$ cat config.mk
export PLATFORM = asap7
export DESIGN_NAME = fetch_stage
export DESIGN_NICKNAME = d
export VERILOG_FILES = /design/src/rtl/pipe_pkg.sv /design/src/rtl/inst_fifo.sv /design/src/rtl/fetch_stage.sv
export SDC_FILE = /design/constraint.sdc
export NUM_CORES = 1
export LEC_CHECK = 0
export ABC_CLOCK_PERIOD_IN_PS = 570
export BUFFER_PORTS_ARGS = -buffer_cell BUFx2_ASAP7_75t_R
export CORE_AREA = 1 1 30.8 23.6
export CORNER = TC
export CTS_BUF_LIST = BUFx4_ASAP7_75t_R
export CTS_CLUSTER_SIZE = 8
export DETAILED_ROUTE_END_ITERATION = 10
export DIE_AREA = 0 0 31.8 24.6
export GPL_ROUTABILITY_DRIVEN = 0
export GPL_TIMING_DRIVEN = 1
export PLACE_DENSITY_LB_ADDON = 0.25
export SYNTH_ARGS = -nofsm -noshare
export SYNTH_HDL_FRONTEND = slang
export SYNTH_HIERARCHICAL = 1
export SYNTH_MINIMUM_KEEP_SIZE = 0
export SYNTH_SLANG_ARGS = --single-unit
$ cat constraint.sdc
# times in ps, capacitances in fF
create_clock -name clk -period 570 [get_ports clk]
set_clock_uncertainty 20 [all_clocks]
set_input_delay 28.5 -clock clk [delete_from_list [all_inputs] [get_ports clk]]
set_output_delay 28.5 -clock clk [all_outputs]
set_load 1 [all_outputs]
$ cat src/rtl/pipe_pkg.sv
// Shared pipeline definitions: bubble encoding, default reset PC and the
// instruction-queue entry layout handed to the IF/ID register.
package pipe_pkg;

    localparam logic [31:0] NOP_INST         = 32'hff000000;
    localparam logic [31:0] RESET_PC_DEFAULT = 32'h00000000;

    typedef struct packed {
        logic [31:0] inst;
        logic [31:0] pc4;
    } fetch_entry_t;

endpackage

$ cat src/rtl/inst_fifo.sv
// Synchronous FIFO with push/pop/flush, occupancy count and full/empty flags.
// Push and pop may coincide at any occupancy, including full.
module inst_fifo
    import pipe_pkg::*;
#(
    parameter int DEPTH = 4,
    parameter int WIDTH = 32
) (
    input  logic                    clk,
    input  logic                    rst,
    input  logic                    push,
    input  logic                    pop,
    input  logic                    flush,
    input  logic [WIDTH-1:0]        din,
    output logic [WIDTH-1:0]        dout,
    output logic [$clog2(DEPTH):0]  count,
    output logic                    full,
    output logic                    empty
);

    localparam int AW = $clog2(DEPTH);
    localparam int CW = AW + 1;
    localparam logic [CW-1:0] FULL_CNT = CW'(DEPTH);

    logic [WIDTH-1:0] mem [DEPTH];
    logic [AW-1:0]    wptr;
    logic [AW-1:0]    rptr;
    logic             do_push;
    logic             do_pop;

    assign empty   = (count == '0);
    assign full    = (count == FULL_CNT);
    assign dout    = mem[rptr];
    assign do_pop  = pop && !empty;
    assign do_push = push && (!full || do_pop);

    // Storage is never reset; a slot is only read once count marks it live.
    always_ff @(posedge clk) begin
        if (do_push && !flush) begin
            mem[wptr] <= din;
        end
    end

    // Pointers and occupancy; flush discards everything including a same-cycle push.
    always_ff @(posedge clk) begin
        if (rst || flush) begin
            wptr  <= '0;
            rptr  <= '0;
            count <= '0;
        end else begin
            if (do_push) wptr <= wptr + 1'b1;
            if (do_pop)  rptr <= rptr + 1'b1;
            count <= count + CW'(do_push) - CW'(do_pop);
        end
    end

    a_no_overflow: assert property (@(posedge clk) disable iff (rst)
        !(push && full && !pop && !flush));

endmodule

$ cat src/rtl/fetch_stage.sv
// Instruction-fetch stage: owns the PC, issues in-order reads, queues returned
// words with their PC+4 and feeds the IF/ID register. Wrong-path responses that
// are still in flight at a redirect are discarded through the drop counter.
module fetch_stage
    import pipe_pkg::*;
#(
    parameter int          DEPTH    = 4,
    parameter logic [31:0] RESET_PC = RESET_PC_DEFAULT
) (
    input  logic        clk,
    input  logic        rst,
    output logic        imem_req,
    output logic [31:0] imem_addr,
    input  logic        imem_ready,
    input  logic        imem_rvalid,
    input  logic [31:0] imem_rdata,
    input  logic        stall,
    input  logic        redirect,
    input  logic [31:0] redirect_pc,
    output logic [31:0] inst_out,
    output logic [31:0] pc4_out,
    output logic        inst_valid
);

    localparam int CW  = $clog2(DEPTH) + 1;
    localparam int CW1 = CW + 1;
    localparam logic [CW:0] CREDITS = CW1'(DEPTH);

    logic [31:0]   pc;
    logic [CW-1:0] outstanding;
    logic [CW-1:0] drop;

    logic [CW-1:0] q_count;
    logic          q_full;
    logic          q_empty;
    logic [63:0]   q_dout;
    fetch_entry_t  q_head;
    fetch_entry_t  q_din;

    logic [CW-1:0] t_count;
    logic          t_full;
    logic          t_empty;
    logic [31:0]   tag_pc;

    logic [CW:0]   credit_used;
    logic          issue;
    logic          push;
    logic          pop;
    logic          consume;

    // Credit covers both queued words and requests still owed by memory,
    // so a returning word always finds room.
    assign credit_used = CW1'(q_count) + CW1'(outstanding);
    assign imem_req    = !rst && !redirect && (credit_used < CREDITS);
    assign imem_addr   = {pc[31:2], 2'b00};
    assign issue       = imem_req && imem_ready;

    assign consume     = imem_rvalid && (drop != '0);
    assign push        = imem_rvalid && !redirect && (drop == '0);
    assign q_din       = '{inst: imem_rdata, pc4: tag_pc + 32'd4};
    assign q_head      = fetch_entry_t'(q_dout);

    assign inst_valid  = !rst && !redirect && !q_empty;
    assign pop         = inst_valid && !stall;

    // Head entry, or the bubble whenever nothing real can be presented.
    always_comb begin
        inst_out = NOP_INST;
        pc4_out  = '0;
        if (inst_valid) begin
            inst_out = q_head.inst;
            pc4_out  = q_head.pc4;
        end
    end

    // PC, in-flight and drop bookkeeping; a redirect marks every request
    // still in flight after this edge as wrong-path.
    always_ff @(posedge clk) begin
        if (rst) begin
            pc          <= RESET_PC;
            outstanding <= '0;
            drop        <= '0;
        end else begin
            outstanding <= outstanding + CW'(issue) - CW'(imem_rvalid);
            if (redirect) begin
                pc   <= redirect_pc;
                drop <= outstanding - CW'(imem_rvalid);
            end else begin
                if (issue)   pc   <= pc + 32'd4;
                if (consume) drop <= drop - CW'(1);
            end
        end
    end

    inst_fifo #(.DEPTH(DEPTH), .WIDTH(64)) u_data_q (
        .clk   (clk),
        .rst   (rst),
        .push  (push),
        .pop   (pop),
        .flush (redirect),
        .din   (q_din),
        .dout  (q_dout),
        .count (q_count),
        .full  (q_full),
        .empty (q_empty)
    );

    // Fetch PC of each in-flight request; dropped responses still retire their tag.
    inst_fifo #(.DEPTH(DEPTH), .WIDTH(32)) u_tag_q (
        .clk   (clk),
        .rst   (rst),
        .push  (issue),
        .pop   (imem_rvalid),
        .flush (1'b0),
        .din   (pc),
        .dout  (tag_pc),
        .count (t_count),
        .full  (t_full),
        .empty (t_empty)
    );

    a_tag_matches_outstanding: assert property (@(posedge clk) disable iff (rst)
        t_count == outstanding);
    a_no_orphan_response: assert property (@(posedge clk) disable iff (rst)
        !(imem_rvalid && t_empty));
    a_no_tag_overflow: assert property (@(posedge clk) disable iff (rst)
        !(issue && t_full));
    a_no_data_overflow: assert property (@(posedge clk) disable iff (rst)
        !(push && q_full));

endmodule

After elaboration in Yosys (flattened, before gate mapping):

Memories as Yosys holds them, arrays and structs flattened. A register that Yosys moved wholly into a read port is not among the register bits.
Cells that the tools add are included.

* register bits after elaboration: 52
* bits in latches: 0
* memory bits (writable): 384
* bits in read-only memories: 0
* input bits: 70
* output and inout port bits: 98
* memories: 2

* $add $sub $neg: 15
* multiply operators: 0
* divide/modulo/power cells: 0
* $lt $le $gt $ge: 1
* equal/unequal tests: 2
* shift operators: 0
* mux-type cells: 14
* bitwise gates (word level): 0
* reductions and logical operators: 29

Memories
* u_data_q.mem: words 4, bits a word 64, rd ports 1, clocked after Yosys merged registers in 1, write ports 1, RTL line inst_fifo.sv:25 `logic [WIDTH-1:0] mem [DEPTH];`
* u_tag_q.mem: words 4, bits a word 32, rd ports 1, clocked after Yosys merged registers in 1, write ports 1, RTL line inst_fifo.sv:25

Operators with widths (number)
* 32-bit two-way mux: 4
* 32-bit by 3-bit adder with 32-bit output (second input constant): 2
* 1-bit logical AND: 13
* 3-bit by 1-bit subtractor with 3-bit output: 4
* 3-bit by 1-bit adder with 3-bit output: 3
* 3-bit logical NOT: 3
* 2-bit by 1-bit adder with 2-bit output (second input constant): 4
* 2-bit two-way mux: 4
* 1-bit logical NOT: 7
* 3-bit equality test (second input constant): 2
* 3-bit two-way mux: 2
* 3-bit by 3-bit adder with 4-bit output: 1
* 4-bit by 3-bit < comparator with 1-bit output (second input constant): 1
* 1-bit two-way mux: 4
* 2-bit nonzero test: 2
* 1-bit logical OR: 3
* 3-bit nonzero test: 1
* 3-bit by 1-bit subtractor with 3-bit output (second input constant): 1

Depth between registers and ports, before layout:

Gate-level depths: netlist of the first run.

* word-level depth: 10
* gate-level depth with buffers: 13
* mapped depth without buffers: 11

Modules after synthesis:

Netlist of the first run, hierarchy kept.

By module, submodules not included
* inst_fifo (u_data_q): instances 1, cells each 1464, area an instance 183.766 sq um, seq. area each 77.274 sq um
* inst_fifo (u_tag_q): instances 1, cells each 760, area an instance 94.610 sq um, seq. area each 39.949 sq um
* fetch_stage: instances 1, cells each 465, area an instance 51.438 sq um, seq. area each 11.081 sq um

Worst setup path after synthesis of the first run:

Ideal clock, no wire load.

* path type: reg-to-reg
* start point: register (tool-made name)
* end point: memory u_data_q.mem[1][31]
* arrival time: 453.1 ps
* setup slack: 79.9 ps
* stages on the path, launching flop included: 14
* buffers on the path: 2
* cell sequence: DFFHQNx1 BUFx2 BUFx2 NAND2x1 OA211x2 AO21x1 AND5x1 AND4x1 AND5x1 AND3x1 NAND2x1 XNOR2x2 AND3x1 AO21x2

RTL lines (RTL line)
* end, declared: inst_fifo.sv:25

==> results summary, run 1 <==
The flow ran to the end, and the final reports show no timing, DRC or antenna violations. The largest net degree at the start of global routing is 92. The worst hold path stage count is 7. Synthesis produced 2687 cells. The worst pin sits at a relative slew slack of 19.9%.

After detailed routing, the number of remaining DRC violations is 0. The growth of design area from synthesis to finish came out at 11.1%. The clock passes through at most 3 buffers. The static leakage is 363 nW. The transition time at the pin with the least slew margin is 256 ps. The data required time of the worst path is 639 ps. Timing analysis after detailed placement gives a worst setup slack of 49.6 ps. The global-route wire length before repair is 12100 um. The number of clock sinks is 440. The remaining antenna violation count is 0. The die covers 782 um2.

The worst-case setup margin in the final layout is 27.6 ps. The clock slew at the register clock pins of the worst setup and hold paths came out at 18 ps. The worst reg2reg path endpoint is u_data_q/mem[1][31]. Setup repair after global routing left no endpoint under its margin.

In the final timing run, aggregate negative setup slack is 0 ps. The number of maximum-capacitance constraint violations is 0. The count of final hold-check violations was 0. The initial core utilization is 49.4%. The number of rows in the core area came out at 83.

The number of buffers inserted by post-CTS setup repair is 0. The root buffer cell chosen for the clock tree is BUFx4. The post-route netlist has 40.7% of its cells at a drive strength greater than 1. The number of violations reported at the end of detailed-routing iteration 0 came out at 520.

The worst IR drop on VDD is 3050 uV. The via count of the first global-routing pass is 23300. Setup violations remaining at the end of the flow were counted as 0. The routed layout has 25500 vias. The share of the cycle needed by the critical path after routing is 95.2%. The number of levels in the clock H-tree is 3. The data arrival time at the worst-slack endpoint is 611 ps. TritonCTS created 76 clock buffers.

The power density relative to cell area came out at 7260 nW/um2. The classification of the worst-slack hold path is in -> reg. The minimum clock period after layout came out at 542 ps.

The critical path ends at u_data_q/mem[1][31]. The number of cell instances on the worst register-to-register path came out at 12. The port buffer count came out at 165.

The number of optimization iterations in the first detailed-route pass came out at 4. The core outline area came out at 667 um2. The combined area of all synthesized cells came out at 330 um2. The highest fanout seen on the critical path is 54. The worst register-to-register path has a setup slack of 28 ps. The minimum hold slack is 9.41 ps.

By startpoint and endpoint, the worst setup path is classified as reg -> reg. The post-cts hold buffer count is 319. The die is 31.8 um wide.

The wire length reported by the detailed router came out at 7930 um. The top achievable clock speed is 1.84 GHz. The final-report max-slew violation count came out at 0. The synthesized area per cell came out at 0.123 um2.

TritonCTS built the clock tree. The count of yosys warnings during synthesis came out at 34. The worst setup path is captured at a flop. The boundary pin count is 168. The post-cts resize count is 0. The final layout contains 3134 nets. The final antenna diode count came out at 0. Dividing the detail-routed wire length by the instance count gives 2.39 um. The global route total overflow came out at 0. The total power of the final layout came out at 2.66 mW.

The via density per instance is 7.71. Once detailed placement completed, the half-perimeter wirelength came to 4680 um. STA classifies the critical path startpoint as a flop. The insertion delay to the later sink of the worst-skew pair came out at 106 ps. The die height is 24.6 um.

The total track usage is 11.9%.
==> placed cells by master (no fill, tap or decap), drive strengths merged, types with 4 or more instances in the layout <==
cell / count
OR3: 117
TIELO: 6
AO22: 4
NOR2: 23
DFFHQN: 440
AND2: 18
AO21: 398
AND4: 16
NAND2: 230
OA211: 103
OR2: 12
OAI21: 11
AOI21: 111
XOR2: 24
OR4: 21
AND5: 5
OA21: 216
BUF: 657
XNOR2: 26
AND3: 276
INV: 363
AO32: 17
==> how the worst min path moves through the flow <==
stage                               start             endpoint
after detailed placement  redirect_pc[12]               pc[12]
after global placement    redirect_pc[12]               pc[12]
after floorplan           redirect_pc[12]               pc[12]
after CTS                           stall    u_data_q/count[0]
after global routing        imem_rdata[8]  u_data_q/mem[2][40]
final                      imem_rdata[31]  u_data_q/mem[1][63]
==> critical path: stages, from the launching register on <==
cell      delay (ps)
DFFHQNx3          76
BUFx10            38
NAND2x1           25
OA211x2           30
AO21x1            29
AND5x1            54
AND4x1            46
AND5x1            53
AND3x1            37
NAND2x1           13
XNOR2x2           34
AND3x1            25
AO21x2            17
==> layer usage <==
layer	vias up	global-route usage [%]	routed length [um]
M7	-	0	0
M6	0	0	0
M5	0	2.10	210
M4	259	3.09	911
M3	1709	23.2	3670
M2	13800	29.8	3130
M1	9745	-	-
==> state kept, by name (all words and copies together), names as in the netlist, named ones only <==
signal,count
u_tag_q/count,3
u_data_q/rptr,2
u_tag_q/wptr,2
pc,32
outstanding,3
u_data_q/count,3
u_data_q/wptr,2
u_tag_q/mem,128
u_tag_q/rptr,2
u_data_q/mem,256
drop,3
==> area by class of cell <==
| type | count | area (um2) |
|---|---|---|
| tie cells | 6 | 0.262 |
| multi-input cells | 1641 | 162 |
| well taps | 208 | 6.07 |
| clock inverters | 7 | 0.452 |
| fillers | 3479 | 301 |
| repair buffers | 540 | 41.2 |
| clock buffers | 117 | 11.9 |
| inverters | 356 | 15.7 |
| flip-flops and latches | 440 | 128 |
==> where the power goes <==
group	leakage, nW	switching [mW]	total [mW]	internal (mW)
combinational	250	0.287	0.724	0.437
clock	14.4	0.332	0.698	0.366
sequential	97.9	0.108	1.24	1.13
total	363	0.726	2.66	1.93
==> through the flow <==
step                      area, um2  cells  util [%]
after floorplan                 330   2692         -
after global placement          330   2870      49.6
after detailed placement        330   2870      49.6
after CTS                       366   3313      54.9
after global routing            366   3315      54.9
final                           366   3315      54.9
Power figures use the tool's default switching activity.
==> run 2: changes to the inputs <==
--- a/config.mk
+++ b/config.mk
@@ -7,15 +7,16 @@
 export LEC_CHECK = 0
 export ABC_CLOCK_PERIOD_IN_PS = 570
 export BUFFER_PORTS_ARGS = -buffer_cell BUFx2_ASAP7_75t_R
-export CORE_AREA = 1 1 30.8 23.6
+export CORE_AREA = 1 1 26.8 27
 export CORNER = TC
 export CTS_BUF_LIST = BUFx4_ASAP7_75t_R
 export CTS_CLUSTER_SIZE = 8
 export DETAILED_ROUTE_END_ITERATION = 10
-export DIE_AREA = 0 0 31.8 24.6
+export DIE_AREA = 0 0 27.8 28
 export GPL_ROUTABILITY_DRIVEN = 0
 export GPL_TIMING_DRIVEN = 1
 export PLACE_DENSITY_LB_ADDON = 0.25
+export RECOVER_POWER = 50
 export SYNTH_ARGS = -nofsm -noshare
 export SYNTH_HDL_FRONTEND = slang
 export SYNTH_HIERARCHICAL = 1
==> run 2 against run 1 <==
Net effect:
- power is essentially flat
- non-clock buffer count shrank 1
- wire length is 0.93% lower
- sequential share of layout area shrank 0.061 points
- via count shrank 2.7%
- first-iteration DRC count shrank 4.4%
- critical path depth shrank 4
- sequential power hardly changed
- sequential cell count did not move
- hold slack worse by 1.0 ps
- combinational power is essentially flat
- largest power group unchanged
- highest routed layer unchanged
==> results summary, run 2 (synthesized netlist as in run 1, its figures left out) <==
The slowest cell on the critical path is OR4x1 (was DFFHQNx3). The die height is 28 um (was 24.6 um). RSZ-0062 raised after global routing: no (unchanged). The full die area is 778 um2 (was 782 um2). The data arrival time at the worst-slack endpoint is 622 ps (was 611 ps). The final-report max-slew violation count is 0 (unchanged). The flip-flop count of the largest register, all copies and words added came out at 256 (unchanged). The growth of design area from synthesis to finish was 11.3% (was 11.1%).

The share of post-route cells with drive strength above 1 was 40.7% (about the same). The kind of cell with the highest combined delay on the critical path was simple AND/OR/NAND/NOR gates (unchanged). The top achievable clock speed is 1.84 GHz (about the same).

The boundary pin count came out at 168 (unchanged). The minimum clock period after layout came out at 545 ps (was 542 ps). The share of the core filled with cells came out at 54.9% (about the same). The number of clock sinks was 440 (unchanged). The power density relative to cell area came out at 7250 nW/um2 (was 7260 nW/um2).

The count of final hold-check violations is 0 (unchanged). The number of optimization iterations in the first detailed-route pass is 4 (unchanged). The count of non-filler cells in the finished layout came to 3357 (was 3315). The startpoint type of the worst setup path is a flop (unchanged). The share of the cycle needed by the critical path after routing was 95.6% (was 95.2%).

The category of the worst setup path capture point is a flop (unchanged). The static leakage is 360 nW (was 363 nW). The number of violations reported at the end of detailed-routing iteration 0 is 497 (was 520). The post-cts resize count came out at 0 (unchanged).

The final number of setup-violating endpoints was 0 (unchanged). The detail-routed net length per standard cell came out at 2.34 um (was 2.39 um). The critical path's largest stage delay is 67 ps (was 76 ps).

The vias after detailed routing is 24900 (was 25500). The core outline area came out at 668 um2 (was 667 um2). The global-route wire length before repair came out at 12100 um (about the same). The chip width is 27.8 um (was 31.8 um).

The clock slew at the register clock pins of the worst setup and hold paths came out at 18 ps (about the same). The port buffer count was 165 (unchanged). The register bank with the most flops is u_data_q/mem (unchanged). The setup slack of the most critical reg-to-reg path is 25 ps (was 28 ps). The cell count after placement is 2894 (was 2870). Biggest registers after layout: u_data_q/mem (256), u_tag_q/mem (128), pc (32) (unchanged). The minimum hold slack is 8.39 ps (was 9.41 ps). The transition time at the pin with the least slew margin came out at 315 ps (was 256 ps). The number of nets in the layout came out at 3137 (was 3134). The data required time of the worst path is 647 ps (was 639 ps). Outcome: complete, no violations (unchanged).

The number of buffers and inverters on the critical path came out at 2 (was 1). The highest fanout seen on the critical path is 109 (was 54). The clock tree from TritonCTS is done (unchanged). The via density per instance is 7.40 (was 7.71). The most common cell after layout, fill and taps aside is BUFx2 (unchanged). The remaining max-slew budget at the tightest pin was 1.71% (was 19.9%).

The worst IR drop on VDD was 2060 uV (was 3050 uV). The remaining antenna violation count came out at 0 (unchanged). The total track usage came out at 11.9% (about the same). The final antenna diode count came out at 0 (unchanged). The number of CTS-inserted buffers is 80 (was 76).

The library cell used as clock root buffer is BUFx4 (unchanged). The initial core utilization is 49.4% (about the same). The number of rows in the core area came out at 96 (was 83). The insertion delay to the later sink of the worst-skew pair came to 108 ps (was 106 ps).

Cells along the critical path: BUFx2 > AND3x1 > OR3x1 > NOR2x1 > OR4x1 > BUFx10 > AND3x1 > AO21x2 (was BUFx10 > NAND2x1 > OA211x2 > AO21x1 > AND5x1 > AND4x1 > AND5x1 > AND3x1 > NAND2x1 > XNOR2x2 > AND3x1 > AO21x2). The post-DP HPWL is 4630 um (was 4680 um). The number of levels in the clock H-tree is 3 (unchanged). The classification of the worst-slack hold path is in -> reg (unchanged). The number of remaining DRC errors came out at 0 (unchanged). The maximum buffer depth of the clock tree came to 3 (unchanged). The number of maximum-capacitance constraint violations is 0 (unchanged). The largest net degree at the start of global routing came out at 110 (was 92).

In this design, the critical path's most frequently occurring cell is AND3x1. The wire length reported by the detailed router came out at 7850 um (was 7930 um). The setup total negative slack came to 0 ps (unchanged). The global route total overflow is 0 (unchanged). Most used cells in the layout excluding fill and tap cells: BUFx2 (502), DFFHQNx1 (438), INVx1 (348) (was BUFx2 (486), DFFHQNx1 (437), INVx1 (347)). The via count of the first global-routing pass is 23400 (was 23300).

The type of the worst setup path was reg -> reg (unchanged).
-- run 2: changes by cell type in the layout (fill, tap and decap cells not counted), sizes merged --
cell	before	now
BUF	657	648
INV	363	381
-- run 2: power breakdown --
part	internal, mW	switching (mW)
Clock	0.350	0.348
Sequential	1.13	0.107
Combinational	0.436	0.287
Total	1.92	0.742
-- run 2: metal layers --
metal | vias to the layer above | global-route usage, % | wire length, um
M1 | 9757 | - | -
M2 | 13400 | 27.4 | 2970
M3 | 1472 | 25.2 | 3940
M4 | 190 | 2.65 | 754
M5 | 0 | 2.36 | 182
M6 | 0 | 0 | 0
M7 | - | 0 | 0
-- run 2: worst paths after layout --
path,cells after the start,start,endpoint
worst max register to register,8,u_data_q/count[1],u_data_q/mem[2][14]
worst min register to register,2,u_data_q/mem[2][0],u_data_q/mem[2][0]
worst max-delay path,8,u_data_q/count[1],u_data_q/mem[2][14]
worst min-delay path,7,redirect_pc[12],pc[12]
-- run 2: area by class of cell --
cell class | instances | area (um2)
inverter | 356 | 15.7
sequential | 440 | 128
clock buffer | 109 | 11.1
multi-input combinational | 1641 | 162
timing repair buffer | 539 | 40.7
tie | 6 | 0.262
tap | 241 | 7.03
fill | 3436 | 301
clock inverter | 25 | 1.62
-- run 2: stage by stage --
stage	setup WS, ps	area [um2]	total power [mW]
2_1_floorplan	79.9	330	1.85
3_3_place_gp	50.0	331	1.92
3_5_place_dp	43.8	331	1.93
4_1_cts	44.1	367	2.66
5_1_grt	18.5	367	2.74
6_report	25.2	367	2.66
-- run 2: worst min-delay path: cells and delay by family --
family	cells	cell delay, ps
buf+inv	6	101
compound gates	1	18
-- run 2: timing repair --
item                      in CTS  in global routing
hold endpoints to repair     184                  8
setup buffers                  0                  0
hold buffers                 323                  6
==> run 3: changes to the inputs <==
--- a/config.mk
+++ b/config.mk
@@ -5,14 +5,14 @@
 export SDC_FILE = /design/constraint.sdc
 export NUM_CORES = 1
 export LEC_CHECK = 0
-export ABC_CLOCK_PERIOD_IN_PS = 570
+export ABC_CLOCK_PERIOD_IN_PS = 690
 export BUFFER_PORTS_ARGS = -buffer_cell BUFx2_ASAP7_75t_R
-export CORE_AREA = 1 1 26.8 27
+export CORE_AREA = 1 1 25.6 28.3
 export CORNER = TC
 export CTS_BUF_LIST = BUFx4_ASAP7_75t_R
 export CTS_CLUSTER_SIZE = 8
 export DETAILED_ROUTE_END_ITERATION = 10
-export DIE_AREA = 0 0 27.8 28
+export DIE_AREA = 0 0 26.6 29.3
 export GPL_ROUTABILITY_DRIVEN = 0
 export GPL_TIMING_DRIVEN = 1
 export PLACE_DENSITY_LB_ADDON = 0.25
==> constraint.sdc (replaced) <==
# times in ps, capacitances in fF
create_clock -name clk -period 690 [get_ports clk]
set_clock_uncertainty 20 [all_clocks]
set_input_delay 34.5 -clock clk [delete_from_list [all_inputs] [get_ports clk]]
set_output_delay 34.5 -clock clk [all_outputs]
set_load 1 [all_outputs]
==> run 3 against run 2 <==
Net effect:
- the run now ends with max-capacitance violations, max-slew violations unresolved
- critical path depth is 3 lower
- die area is 0.13% higher
- cell count is 2.3% lower
- power is 17% lower
- via count is 0.17% lower
- largest cell class unchanged
==> results summary, run 3 (synthesized netlist as in run 1, its figures left out) <==
The transition time at the pin with the least slew margin is 545 ps (was 315 ps). The number of CTS-inserted buffers is 79 (was 80). The boundary pin count is 168 (unchanged). The initial core utilization is 49.7% (was 49.4%). The final antenna diode count came out at 0 (unchanged). Cells along the critical path: BUFx2 > OA211x2 > AO21x1 > AND3x1 > BUFx2 (was BUFx2 > AND3x1 > OR3x1 > NOR2x1 > OR4x1 > BUFx10 > AND3x1 > AO21x2). Most used cells in the layout excluding fill and tap cells: BUFx2 (483), DFFHQNx1 (437), INVx1 (348) (was BUFx2 (502), DFFHQNx1 (438), INVx1 (348)). The worst IR drop on VDD came out at 2090 uV (was 2060 uV). The number of buffers inserted by post-CTS setup repair came to 0 (unchanged). The via count of the first global-routing pass is 23200 (was 23400). The via density per instance is 7.56 (was 7.40). The global route total overflow came out at 0 (unchanged). The port buffer count came out at 165 (unchanged). The placement-stage cell area came out at 328 um2 (was 331 um2). The classification of the worst-slack hold path was in -> reg (unchanged).

The number of rows in the core area came out at 100 (was 96). The post-cts resize count is 0 (unchanged). The category of the worst setup path capture point is a primary output (was flop). The remaining antenna violation count came out at 0 (unchanged). For the finished layout, the period the worst path requires is 628 ps. The static leakage is 358 nW (was 360 nW). The worst hold path stage count was 7 (unchanged).

Outcome: finished with violations (was complete, no violations). The final number of setup-violating endpoints is 0 (unchanged). The number of violations reported at the end of detailed-routing iteration 0 is 539 (was 497).

The number of remaining DRC errors was 0 (unchanged). The type of the worst setup path is reg -> out (was reg -> reg). The number of maximum-capacitance constraint violations is 1 (was 0). The data arrival time at the worst-slack endpoint came out at 574 ps (was 622 ps). The cell repeated most along the worst path is BUFx2 (was AND3x1). The number of levels in the clock H-tree came out at 3 (unchanged). The clock slew at the register clock pins of the worst setup and hold paths came out at 17 ps (was 18 ps).

The core outline area came out at 663 um2 (was 668 um2). The post-DP HPWL was 4390 um (was 4630 um). The fill cell total of the finished layout is 3362 (was 3436). The power density relative to cell area came out at 6030 nW/um2 (was 7250 nW/um2). The register area came out at 128 um2 (about the same). The M2 layer wirelength in the final routing is 2920 um (was 2970 um). The cell count after placement is 2841 (was 2894).

The slowest cell on the critical path was BUFx2 (was OR4x1). The growth of design area from synthesis to finish was 10.3% (was 11.3%). Biggest registers after layout: u_data_q/mem (256), u_tag_q/mem (128), pc (32) (unchanged). The worst reg2reg path endpoint is u_data_q/mem[3][19] (was u_data_q/mem[2][14]).

The reg-to-reg critical path startpoint is u_data_q/count[1] (unchanged). The count of non-filler cells in the finished layout is 3281 (was 3357). The start point of the worst min-delay path is stall (was redirect_pc[12]).

The top achievable clock speed is 1.59 GHz. The insertion delay to the later sink of the worst-skew pair came out at 106 ps (was 108 ps). The clock tree from TritonCTS is done (unchanged).

The critical path's largest stage delay came out at 173 ps (was 67 ps). The number of clock sinks came out at 440 (unchanged). The number of nets in the layout is 3107 (was 3137). The largest net degree at the start of global routing came to 195 (was 110). The wire length reported by the detailed router came out at 7720 um (was 7850 um). The flip-flop count of the largest register, all copies and words added came out at 256 (unchanged).

The global-route wire length before repair is 12000 um (was 12100 um). The top layer used by detailed routing was M5 (unchanged). Dividing the final minimum period by the clock period gives 91.0%. The total track usage came out at 11.7% (was 11.9%). The share of post-route cells with drive strength above 1 is 40.1% (was 40.7%). The startpoint type of the worst setup path is a flop (unchanged). The detail-routed net length per standard cell is 2.35 um (was 2.34 um).

The M3 layer wire length in the routed design is 3870 um (was 3940 um). RSZ-0062 raised after global routing: no (unchanged). The setup total negative slack was 0 ps (unchanged). The data required time of the worst path came out at 636 ps (was 647 ps). The final-report max-slew violation count is 109 (was 0).

The checks that failed: max-capacitance violations, max-slew violations. The count of final hold-check violations is 0 (unchanged). The setup slack of the most critical reg-to-reg path came out at 63 ps (was 25 ps). The die height came out at 29.3 um (was 28 um). The library cell used as clock root buffer is BUFx4 (unchanged).

The multi-input logic area came out at 162 um2 (about the same). The register bank with the most flops is u_data_q/mem (unchanged). The most common cell after layout, fill and taps aside is BUFx2 (unchanged).

The number of cell instances on the worst register-to-register path came out at 8 (unchanged). The full die area is 779 um2 (was 778 um2). The vias after detailed routing came to 24800 (was 24900). The highest fanout seen on the critical path came out at 108 (was 109). The maximum buffer depth of the clock tree is 3 (unchanged). The total length of routed M4 wires is 764 um (was 754 um).

The remaining max-slew budget at the tightest pin came to -70.5% (was 1.71%). The number of optimization iterations in the first detailed-route pass is 4 (unchanged). The final standard cell area without fillers is 364 um2 (was 367 um2). The chip width is 26.6 um (was 27.8 um).
==> run 3: cell count changes in the layout (fill, tap and decap cells not counted), moves of 2 or more <==
cell and delta:
BUFx3 -7, BUFx4 +10, BUFx6f -6, NAND2x1 -2, BUFx24 +2, BUFx2 -19
NAND2x2 +2, INVx4 -3, INVx2 -10
==> run 3: through the flow <==
| stage | setup WS, ps | total power, mW | util (%) | hold slack, ps |
|---|---|---|---|---|
| floorplan | 200 | 1.52 | - | 21.5 |
| global placement | 129 | 1.58 | 49.5 | 38.4 |
| detailed placement | 126 | 1.59 | 49.5 | 38.9 |
| CTS | 126 | 2.19 | 54.8 | 0.0113 |
| global route | 48.6 | 2.26 | 54.8 | 1.17 |
| finish | 61.8 | 2.19 | 54.8 | 8.09 |
==> run 3: power breakdown <==
part / leakage, nW / internal [mW] / switching (mW)
combinational: 246 / 0.358 / 0.232
clock: 14.6 / 0.305 / 0.276
sequential: 97.9 / 0.935 / 0.0889
total: 358 / 1.60 / 0.597
==> run 3: what timing repair did <==
action / in CTS / in global routing
endpoints found under the hold margin: 183 / 1
setup endpoints to repair: 0 / 0
hold buffers: 309 / 1
==> run 3: worst max path at each step <==
| stage | from | end | depth (start not counted) |
|---|---|---|---|
| floorplan | flop | u_data_q/mem[1][31] | 13 |
| global placement | flop | u_data_q/mem[2][31] | 12 |
| detailed placement | flop | u_data_q/mem[2][31] | 12 |
| CTS | flop | u_data_q/mem[2][31] | 12 |
| global route | u_data_q/count[1] | u_data_q/mem[3][18] | 8 |
| finish | flop | inst_out[0] | 5 |
==> run 3: final cells by class <==
type                       count  area share (%)
clock inverter                10           0.164
clock buffer                 118            3.31
tie                            6          0.0722
timing repair buffer         510            10.7
sequential                   440            35.3
tap                          200            1.60
multi-input combinational   1641            44.6
inverter                     356            4.32
==> run 3: metal layers <==
| layer | vias up | track usage (%) |
|---|---|---|
| M7 | - | 0 |
| M6 | 0 | 0 |
| M5 | 0 | 2.45 |
| M4 | 194 | 2.78 |
| M3 | 1488 | 24.8 |
| M2 | 13400 | 27.0 |
| M1 | 9692 | - |
==> run 3: worst max-delay path, delay by kind of cell (launching register included) <==
kind	cells	cell delay, ps
buffers and inverters	2	193
AO/OA/AOI/OAI	2	101
flip-flops	1	67
AND/OR/NAND/NOR	1	24
